==> src/rtl/ptc_code_encoder.sv <==
// Rebuilds the 10-bit PTC control word from the synchronised coarse one-hot and fine code.
// Result after STABLE_CYCLES+1 stable samples following start; held in HOLD until q_ready.
module ptc_code_encoder #(
  parameter int SYNC_STAGES   = 2,
  parameter int STABLE_CYCLES = 4,
  parameter int MAX_RETRY     = 15
) (
  input  logic        clk,
  input  logic        rst_n,
  input  logic [15:0] t_in,
  input  logic [5:0]  fine_in,
  input  logic        start,
  input  logic        q_ready,
  output logic        busy,
  output logic        q_valid,
  output logic [9:0]  q_out,
  output logic [1:0]  err_code
);

  localparam int CW = $clog2(STABLE_CYCLES + 1);
  localparam int RW = $clog2(MAX_RETRY + 1);

  typedef enum logic [1:0] {IDLE, SETTLE, HOLD} state_t;

  state_t                          state, state_nxt;
  logic [SYNC_STAGES-1:0][21:0]    sync_pipe;
  logic [21:0]                     s_tf;
  logic [21:0]                     snap, snap_nxt;
  logic [15:0]                     snap_t;
  logic [CW-1:0]                   cnt, cnt_nxt;
  logic [RW-1:0]                   retry, retry_nxt;
  logic                            valid_nxt;
  logic [9:0]                      q_nxt;
  logic [1:0]                      err_nxt;
  logic [3:0]                      enc_coarse;
  logic [1:0]                      enc_err;
  logic                            multi_hot;

  // {t_in, fine_in} travel together so one snapshot compare covers both
  always_ff @(posedge clk) begin
    if (!rst_n) begin
      sync_pipe <= '0;
    end else begin
      sync_pipe <= {sync_pipe[SYNC_STAGES-2:0], {t_in, fine_in}};
    end
  end

  assign s_tf   = sync_pipe[SYNC_STAGES-1];
  assign snap_t = snap[21:6];
  assign busy   = (state != IDLE);

  always_comb begin
    enc_coarse = '0;
    enc_err    = 2'b00;
    for (int k = 0; k < 15; k++) begin
      if (snap_t[k]) enc_coarse = 4'(k + 1);
    end
    multi_hot = |(snap_t[14:0] & (snap_t[14:0] - 15'd1));
    if (snap_t[15]) begin
      enc_err    = 2'b10;
      enc_coarse = '0;
    end else if (multi_hot) begin
      enc_err    = 2'b01;
      enc_coarse = '0;
    end
  end

  always_comb begin
    state_nxt = state;
    snap_nxt  = snap;
    cnt_nxt   = cnt;
    retry_nxt = retry;
    valid_nxt = q_valid;
    q_nxt     = q_out;
    err_nxt   = err_code;
    case (state)
      IDLE: begin
        if (start) begin
          snap_nxt  = s_tf;
          cnt_nxt   = '0;
          retry_nxt = '0;
          state_nxt = SETTLE;
        end
      end
      SETTLE: begin
        if (s_tf == snap) begin
          if (cnt == CW'(STABLE_CYCLES)) begin
            q_nxt     = {enc_coarse, snap[5:0]};
            err_nxt   = enc_err;
            valid_nxt = 1'b1;
            state_nxt = HOLD;
          end else begin
            cnt_nxt = cnt + CW'(1);
          end
        end else begin
          snap_nxt = s_tf;
          cnt_nxt  = '0;
          if (retry == RW'(MAX_RETRY - 1)) begin
            q_nxt     = '0;
            err_nxt   = 2'b11;
            valid_nxt = 1'b1;
            state_nxt = HOLD;
          end else begin
            retry_nxt = retry + RW'(1);
          end
        end
      end
      HOLD: begin
        if (q_ready) begin
          valid_nxt = 1'b0;
          state_nxt = IDLE;
        end
      end
      default: state_nxt = IDLE;
    endcase
  end

  always_ff @(posedge clk) begin
    if (!rst_n) begin
      state    <= IDLE;
      snap     <= '0;
      cnt      <= '0;
      retry    <= '0;
      q_valid  <= 1'b0;
      q_out    <= '0;
      err_code <= 2'b00;
    end else begin
      state    <= state_nxt;
      snap     <= snap_nxt;
      cnt      <= cnt_nxt;
      retry    <= retry_nxt;
      q_valid  <= valid_nxt;
      q_out    <= q_nxt;
      err_code <= err_nxt;
    end
  end

endmodule

==> config.mk <==
export PLATFORM = ihp-sg13g2
export DESIGN_NAME = ptc_code_encoder
export DESIGN_NICKNAME = d
export VERILOG_FILES = /design/src/rtl/ptc_code_encoder.sv
export SDC_FILE = /design/constraint.sdc
export NUM_CORES = 1
export LEC_CHECK = 0
export BUFFER_PORTS_ARGS = -buffer_cell sg13g2_buf_2
export CAP_MARGIN = 10
export CORE_MARGIN = 20
export CORE_UTILIZATION = 50
export CTS_CLUSTER_SIZE = 6
export DETAILED_ROUTE_END_ITERATION = 7
export PLACE_DENSITY_LB_ADDON = 0.3
export SLEW_MARGIN = 10
export SYNTH_ARGS = -nofsm -noshare
export SYNTH_HDL_FRONTEND = slang
export SYNTH_SLANG_ARGS = --single-unit
==> constraint.sdc <==
create_clock -name clk -period 2 [get_ports clk]
set_input_delay 0.2 -clock clk [delete_from_list [all_inputs] [get_ports clk]]
set_output_delay 0.2 -clock clk [all_outputs]
set_load 0.1 [all_outputs]
==> impl_metrics.csv, run 1 <==
group,metric,value,unit
outcome,status,"complete, but fails checks",
outcome,violations,"max-fanout violations",
floorplan,boundaryPins,40,
logic_synthesis,postSynthCellCount,397,
place,io_buffers,39,
floorplan,dieHeight,160,um
finish,num-nets-final,588,
drt,wl_metal2,6060,um
finish,fill_cells,725,
setup_path,r2r_start,"snap[17]$_SDFFE_PN0P_",
drt,wl,10700,um
timing,relSlewSlack,0.880,
drt,metal3_length,4480,um
floorplan,start_util,0.516,
setup_path,max_stage_delay,300,ps
global_routing,antenna_found_initial,0,
logic_synthesis,yosys_warnings,1,
setup_path,cp_top_family,"simple AND/OR/NAND/NOR gates",
clock_tree,clkTransAtPathRegs,40,ps
timing,drv_slew,0,
logic_synthesis,syn-mean-instance-area,18.3,um2
drt,top_layer,"Metal4",
floorplan,tap_cells,0,
timing,final.setup.tns,0,ps
setup_path,end_kind,"flip-flop",
logic_synthesis,seq_area_frac_synth,0.594,
finish,seq_area,4310,um2
place,place_ws,353,ps
finish,antennaDiodeCount,0,
timing,hold_viol,0,
pwr,power.leakage,365,nW
timing,max_freq,605,MHz
logic_synthesis,ys_ff_latch,88,
drt,drc_errors,0,
clock_tree,cts_root_buf,"buf_4",
setup_path,crit_buf_inv,1,
setup_path,crit_chain,"xor2_1 > nor4_2 > nand4_1 > buf_1 > o21ai_1 > nand3_1 > o21ai_1",
global_routing,grt-ovfl-total,0,
timing,tightestPinTransition,301,ps
finish,drive_above_1_share,0.113,
timing,clock_skew,5.13,ps
setup_path,arrival,1840,ps
drt,detailroute.wirelength.metal4,207,um
finish,area_growth,22.5,%
hold_path,min-delay-start,"t_in[10]",
timing,setup_viol_count_final,0,
job,max_cap_viol_count,0,
drt,wl_per_cell,18.9,um
global_routing,grt_usage,0.0587,
pwr,cellPowerDensity,423,nW/um2
floorplan,fp.dieArea,25800,um2
floorplan,chipWidth,160,um
clock_tree,hold_buffers,0,
setup_path,cpMostUsedCell,"o21ai_1",
place,dp_hpwl,8260,um
hold_path,hold_class,"primary input to flip-flop",
timing,post-route-min-period,1650,ps
drt,drtIter0Drc,99,
logic_synthesis,yosysUniqueCellTypes,30,
place,gp_congestion,0.496,
timing,period_share,0.826,
clock_tree,clock_path_buffers,2,
timing,fin_ws,348,ps
clock_tree,cts_setup_buffers,0,
finish,multi_input_area,2650,um2
floorplan,coreArea,14100,um2
setup_path,critPathLaunchType,"flip-flop",
clock_tree,cts_resized,0,
logic_synthesis,synth_top_flop_cell,"dfrbpq_1",
clock_tree,numClockSinks,88,
clock_tree,insertion_delay,330,ps
setup_path,cp_data_required_time,2180,ps
drt,vias_per_cell,5.23,
timing,grt_setup_unrepaired,"no",
setup_path,crit_type,"flip-flop to flip-flop",
drt,drtAntennaViolNets,0,
setup_path,crit_slowest_cell,"nand3_1",
global_routing,grt_pass1_wl,17900,um
global_routing,grt_pass1_vias,3025,
clock_tree,htreeDepth,4,
clock_tree,numCtsBuffers,17,
setup_path,cp_max_fo,6,
logic_synthesis,synthesis.area,7260,um2
timing,drv_fanout,1,
clock_tree,cts_tree,"done",
global_routing,grt_max_degree,17,
drt,vias,2972,
pwr,vdd.ir_drop.worst,4.84,mV
setup_path,cp-startpoint,"snap[17]$_SDFFE_PN0P_",
drt,first_pass_iters,4,
floorplan,fp-row-count,31,
==> worst paths after layout <==
| kind | endpoint | depth (start not counted) | slack (ps) |
|---|---|---|---|
| worst max-delay path | q_out[5]$_SDFFE_PN0P_ | 7 | 350 |
| worst max register to register | q_out[5]$_SDFFE_PN0P_ | 7 | 350 |
| worst min-delay path | sync_pipe[16]$_SDFF_PN0_ | 2 | 20 |
| worst min register to register | s_tf[12]$_SDFF_PN0_ | 1 | 260 |
==> Yosys cell counts (2+ instances only) <==
library cell	count	area (um2)
a221oi_1	3	43.5
nor2b_1	6	54.4
buf_1	19	138
buf_2	2	18.1
or3_1	2	25.4
or2_1	5	45.4
or4_1	3	43.5
a21oi_1	12	109
dfrbpq_1	88	4310
or3_2	2	29.0
nand2_1	38	276
inv_1	21	114
a22oi_1	8	86.8
nand4_1	29	316
o21ai_1	43	390
nor4_1	6	65.3
xnor2_1	3	43.5
nor4_2	5	109
nor2_1	13	94.3
nand3_1	6	54.4
xor2_1	20	290
and2_1	47	426
nand2b_1	4	36.3
nor3_1	6	54.4
==> where the power goes <==
part	internal [W]	switching [W]	total, W
logic	0.0000983	0.000142	0.000240
registers	0.00244	0.0000279	0.00247
clock network	0.000614	0.000432	0.00105
total	0.00316	0.000602	0.00376
==> cell type report <==
| type | instances | area share |
|---|---|---|
| clock inverter | 8 | 0.00489 |
| multi-input combinational | 265 | 0.298 |
| tie | 88 | 0.0718 |
| inverter | 21 | 0.0128 |
| sequential | 88 | 0.485 |
| timing repair buffer | 81 | 0.0842 |
| clock buffer | 17 | 0.0441 |
==> sequential cells by signal (all words and copies together) (netlist names) <==
name	count
sync_pipe	22
cnt	3
err_code	2
state	2
retry	4
s_tf	22
snap	22
q_out	10
q_valid	1
==> metrics by stage <==
| step | area (um2) | hold WS [ps] | util | std cells | power (W) |
|---|---|---|---|---|---|
| floorplan | 7890 | 244 | - | 484 | 0.00266 |
| global placement | 8300 | 247 | 0.590 | 533 | 0.00272 |
| detailed placement | 8300 | 251 | 0.590 | 533 | 0.00272 |
| CTS | 8730 | 4.06 | 0.621 | 558 | 0.00377 |
| global route | 8900 | 2.53 | 0.633 | 568 | 0.00388 |
| finish | 8900 | 23.8 | 0.633 | 568 | 0.00376 |
==> kinds of logic (layout without fill, tap and decap cells) <==
kind of cell	count (synthesis)	count (layout)	synth area share
AND/OR/NAND/NOR	174	174	0.228
flip-flops	88	88	0.594
AO/OA/AOI/OAI	67	67	0.0884
buffers and inverters	43	127	0.0405
XOR/XNOR	23	23	0.0460
other	1	88	0.00100
multiplexers	1	1	0.00250
==> per-layer routing <==
layer | vias to the layer above | global-route usage
Metal3 | 54 | 0.0924
Metal4 | 0 | 0.00105
Metal5 | - | 0
Metal2 | 1238 | 0.148
Metal1 | 1680 | -
==> cell usage in the layout, fill, tap and decap left out, types with 10 or more instances in the layout <==
master	netlist	final
dfrbpq_1	88	88
tiehi	1	88
and2_1	47	47
o21ai_1	43	43
buf_2	2	39
nand2_1	38	38
buf_1	19	32
inv_1	21	29
nand4_1	29	29
xor2_1	20	20
buf_8	1	16
nor2_1	13	13
a21oi_1	12	12
dlygate4sd3_1	0	10
No activity file was read; power rests on OpenSTA's default activity.
==> run 2: changes to the inputs <==
--- a/config.mk
+++ b/config.mk
@@ -5,6 +5,7 @@
 export SDC_FILE = /design/constraint.sdc
 export NUM_CORES = 1
 export LEC_CHECK = 0
+export ABC_AREA = 1
 export BUFFER_PORTS_ARGS = -buffer_cell sg13g2_buf_2
 export CAP_MARGIN = 10
 export CORE_MARGIN = 20
==> constraint.sdc (replaced) <==
create_clock -name clk -period 1.5 [get_ports clk]
set_input_delay 0.15 -clock clk [delete_from_list [all_inputs] [get_ports clk]]
set_output_delay 0.15 -clock clk [all_outputs]
set_load 0.1 [all_outputs]
==> run 2 against run 1 <==
Compared with the run above: the run still ends with max-fanout violations unresolved; sequential power is 35% higher; register-to-register slack got worse by 310 ps; hold slack gained 1.7 ps; clock skew rose by 3.2 ps; via count grew 5.3%; total power grew 36%; critical path depth up 4; global-route usage up 0.41 points; highest routed layer unchanged.
==> impl_metrics.csv, run 2 <==
group,metric,value,unit
finish,layout_commonest_cell,"nand2_1",
setup_path,end_kind,"flip-flop",
finish,antennaDiodeCount,0,
clock_tree,numClockSinks,88,
timing,drv_fanout,1,
logic_synthesis,syn-mean-instance-area,15.7,um2
setup_path,cp_data_required_time,1710,ps
drt,vias,3129,
global_routing,grt_pass1_vias,3198,
timing,tightestPinTransition,219,ps
setup_path,crit_slowest_cell,"dfrbpq_1",
outcome,status,"complete, but fails checks",
floorplan,tap_cells,0,
clock_tree,cts_tree,"done",
hold_path,hold_class,"primary input to flip-flop",
logic_synthesis,seq_area_frac_synth,0.575,
timing,hold_viol,0,
logic_synthesis,yosys_warnings,1,
floorplan,boundaryPins,40,
drt,detailroute.wirelength.metal4,324,um
clock_tree,clkTransAtPathRegs,40,ps
timing,max_freq,684,MHz
floorplan,fp-row-count,31,
finish,layout_common_cells,"nand2_1, tiehi, inv_1",
logic_synthesis,ys_ff_latch,88,
clock_tree,numCtsBuffers,17,
hold_path,whs_path_depth,3,
timing,clock_skew,8.33,ps
floorplan,dieHeight,162,um
finish,seq_area,4320,um2
logic_synthesis,postSynthCellCount,476,
floorplan,coreArea,14300,um2
drt,drtAntennaViolNets,0,
finish,multi_input_area,2510,um2
pwr,power.leakage,359,nW
drt,drtIter0Drc,144,
timing,grt_setup_unrepaired,"yes",
finish,num-nets-final,682,
setup_path,arrival,1670,ps
drt,wl_per_cell,17.5,um
place,io_buffers,39,
timing,post-route-min-period,1460,ps
pwr,vdd.ir_drop.worst,23.5,mV
global_routing,grt_max_degree,17,
logic_synthesis,synth.area.top_cells,"dfrbpq_1, nand2_1, inv_1",
drt,wl,11600,um
timing,period_share,0.975,
floorplan,chipWidth,162,um
setup_path,max_stage_delay,240,ps
clock_tree,htreeDepth,4,
clock_tree,insertion_delay,340,ps
timing,drv_slew,0,
timing,relSlewSlack,0.913,
job,max_cap_viol_count,0,
timing,final.setup.tns,0,ps
place,dp_hpwl,8750,um
global_routing,antenna_found_initial,0,
drt,drc_errors,0,
setup_path,critPathLaunchType,"flip-flop",
place,gp_congestion,0.507,
setup_path,crit_type,"flip-flop to flip-flop",
logic_synthesis,synth_top_area_cell,"dfrbpq_1",
logic_synthesis,yosysUniqueCellTypes,27,
outcome,violations,"max-fanout violations",
floorplan,start_util,0.525,
global_routing,grt_pass1_wl,19000,um
logic_synthesis,ys_top_cells_by_count,"nand2_1, dfrbpq_1, inv_1, a21oi_1, o21ai_1",
setup_path,cp_top_family,"simple AND/OR/NAND/NOR gates",
clock_tree,clock_path_buffers,2,
drt,metal3_length,4640,um
finish,fill_cells,716,
drt,vias_per_cell,4.73,
finish,final_util,0.655,
setup_path,crit_chain,"xnor2_1 > nand2_1 > nor2_2 > nand2_2 > nor2_2 > nand3_1 > nand2_1 > buf_2 > buf_4 > o21ai_1 > a21oi_1",
global_routing,grt-ovfl-total,0,
floorplan,fp.dieArea,26400,um2
setup_path,crit_cells,11,
drt,first_pass_iters,4,
logic_synthesis,synth_top_area_frac,0.575,
global_routing,grt_usage,0.0628,
logic_synthesis,synth.most_common_cell,"nand2_1",
finish,area_growth,24.9,%
setup_path,cp_max_fo,8,
clock_tree,cts_root_buf,"buf_4",
setup_path,reg2reg_depth,11,
drt,wl_metal2,6590,um
logic_synthesis,synth_top_flop_cell,"dfrbpq_1",
finish,drive_above_1_share,0.145,
pwr,cellPowerDensity,547,nW/um2
logic_synthesis,synthesis.area,7500,um2
timing,setup_viol_count_final,0,
setup_path,crit_buf_inv,2,
==> run 2: cell families (layout without fill, tap and decap cells) <==
family          after synthesis  after routing  synth area share
xor+xnor                     19             19            0.0368
flops                        88             88             0.575
other cells                   1             88          0.000968
compound gates               79             79            0.0985
buf+inv                     102            201            0.0896
simple gates                187            187             0.199
==> run 2: what timing repair did <==
item / 4_1_cts / 5_1_grt
setup buffers: 0 / 5
endpoints found under the setup margin: 1 / 40
gates resized for setup: 1 / 11
endpoints found under the hold margin: 22 / 0
hold buffers: 22 / 0
pin swaps: 0 / 4
==> run 2: path summary, 6_finish.rpt <==
| kind | endpoint | slack [ps] | from |
|---|---|---|---|
| worst min register to register | s_tf[15]$_SDFF_PN0_ | 250 | sync_pipe[15]$_SDFF_PN0_ |
| worst min-delay path | sync_pipe[14]$_SDFF_PN0_ | 30 | rst_n |
| worst max-delay path | snap[1]$_SDFFE_PN0P_ | 40 | snap[10]$_SDFFE_PN0P_ |
| worst max register to register | snap[1]$_SDFFE_PN0P_ | 40 | snap[10]$_SDFFE_PN0P_ |
==> run 2: area by class of cell <==
cell class	count	share of cell area
clock buffer	17	0.0419
clock inverter	8	0.00465
inverter	85	0.0529
multi-input combinational	285	0.268
sequential	88	0.461
tie	88	0.0682
timing repair buffer	91	0.103
==> run 2: where the power goes <==
group	switching [W]	internal [W]	total [W]
Sequential	0.0000474	0.00328	0.00333
Combinational	0.000224	0.000167	0.000391
Clock	0.000575	0.000820	0.00140
==> run 2: layer usage <==
metal   share of wire  global-route usage  vias to the layer above
Metal2           0.57               0.167                     1271
Metal4          0.028             0.00226                        0
Metal3           0.40              0.0918                       50
Metal5              0                   0                        -
Metal1              -                   -                     1808
==> run 2: tightest hold or removal path: cells and delay by family <==
family,cells,cell delay [ps]
simple gates,1,50
buf+inv,2,130
==> run 2: metrics by stage <==
stage / hold slack [ps] / total power [W] / setup WS (ps) / cells / instance area (um2)
after floorplan: 233 / 0.00362 / 327 / 563 / 8130
after global placement: 243 / 0.00369 / 78.6 / 611 / 8500
after detailed placement: 244 / 0.00371 / 9.57 / 611 / 8500
after CTS: 11.0 / 0.00515 / 0.776 / 658 / 9300
after global routing: 16.0 / 0.00530 / -37.6 / 662 / 9360
final: 25.5 / 0.00512 / 38.2 / 662 / 9360
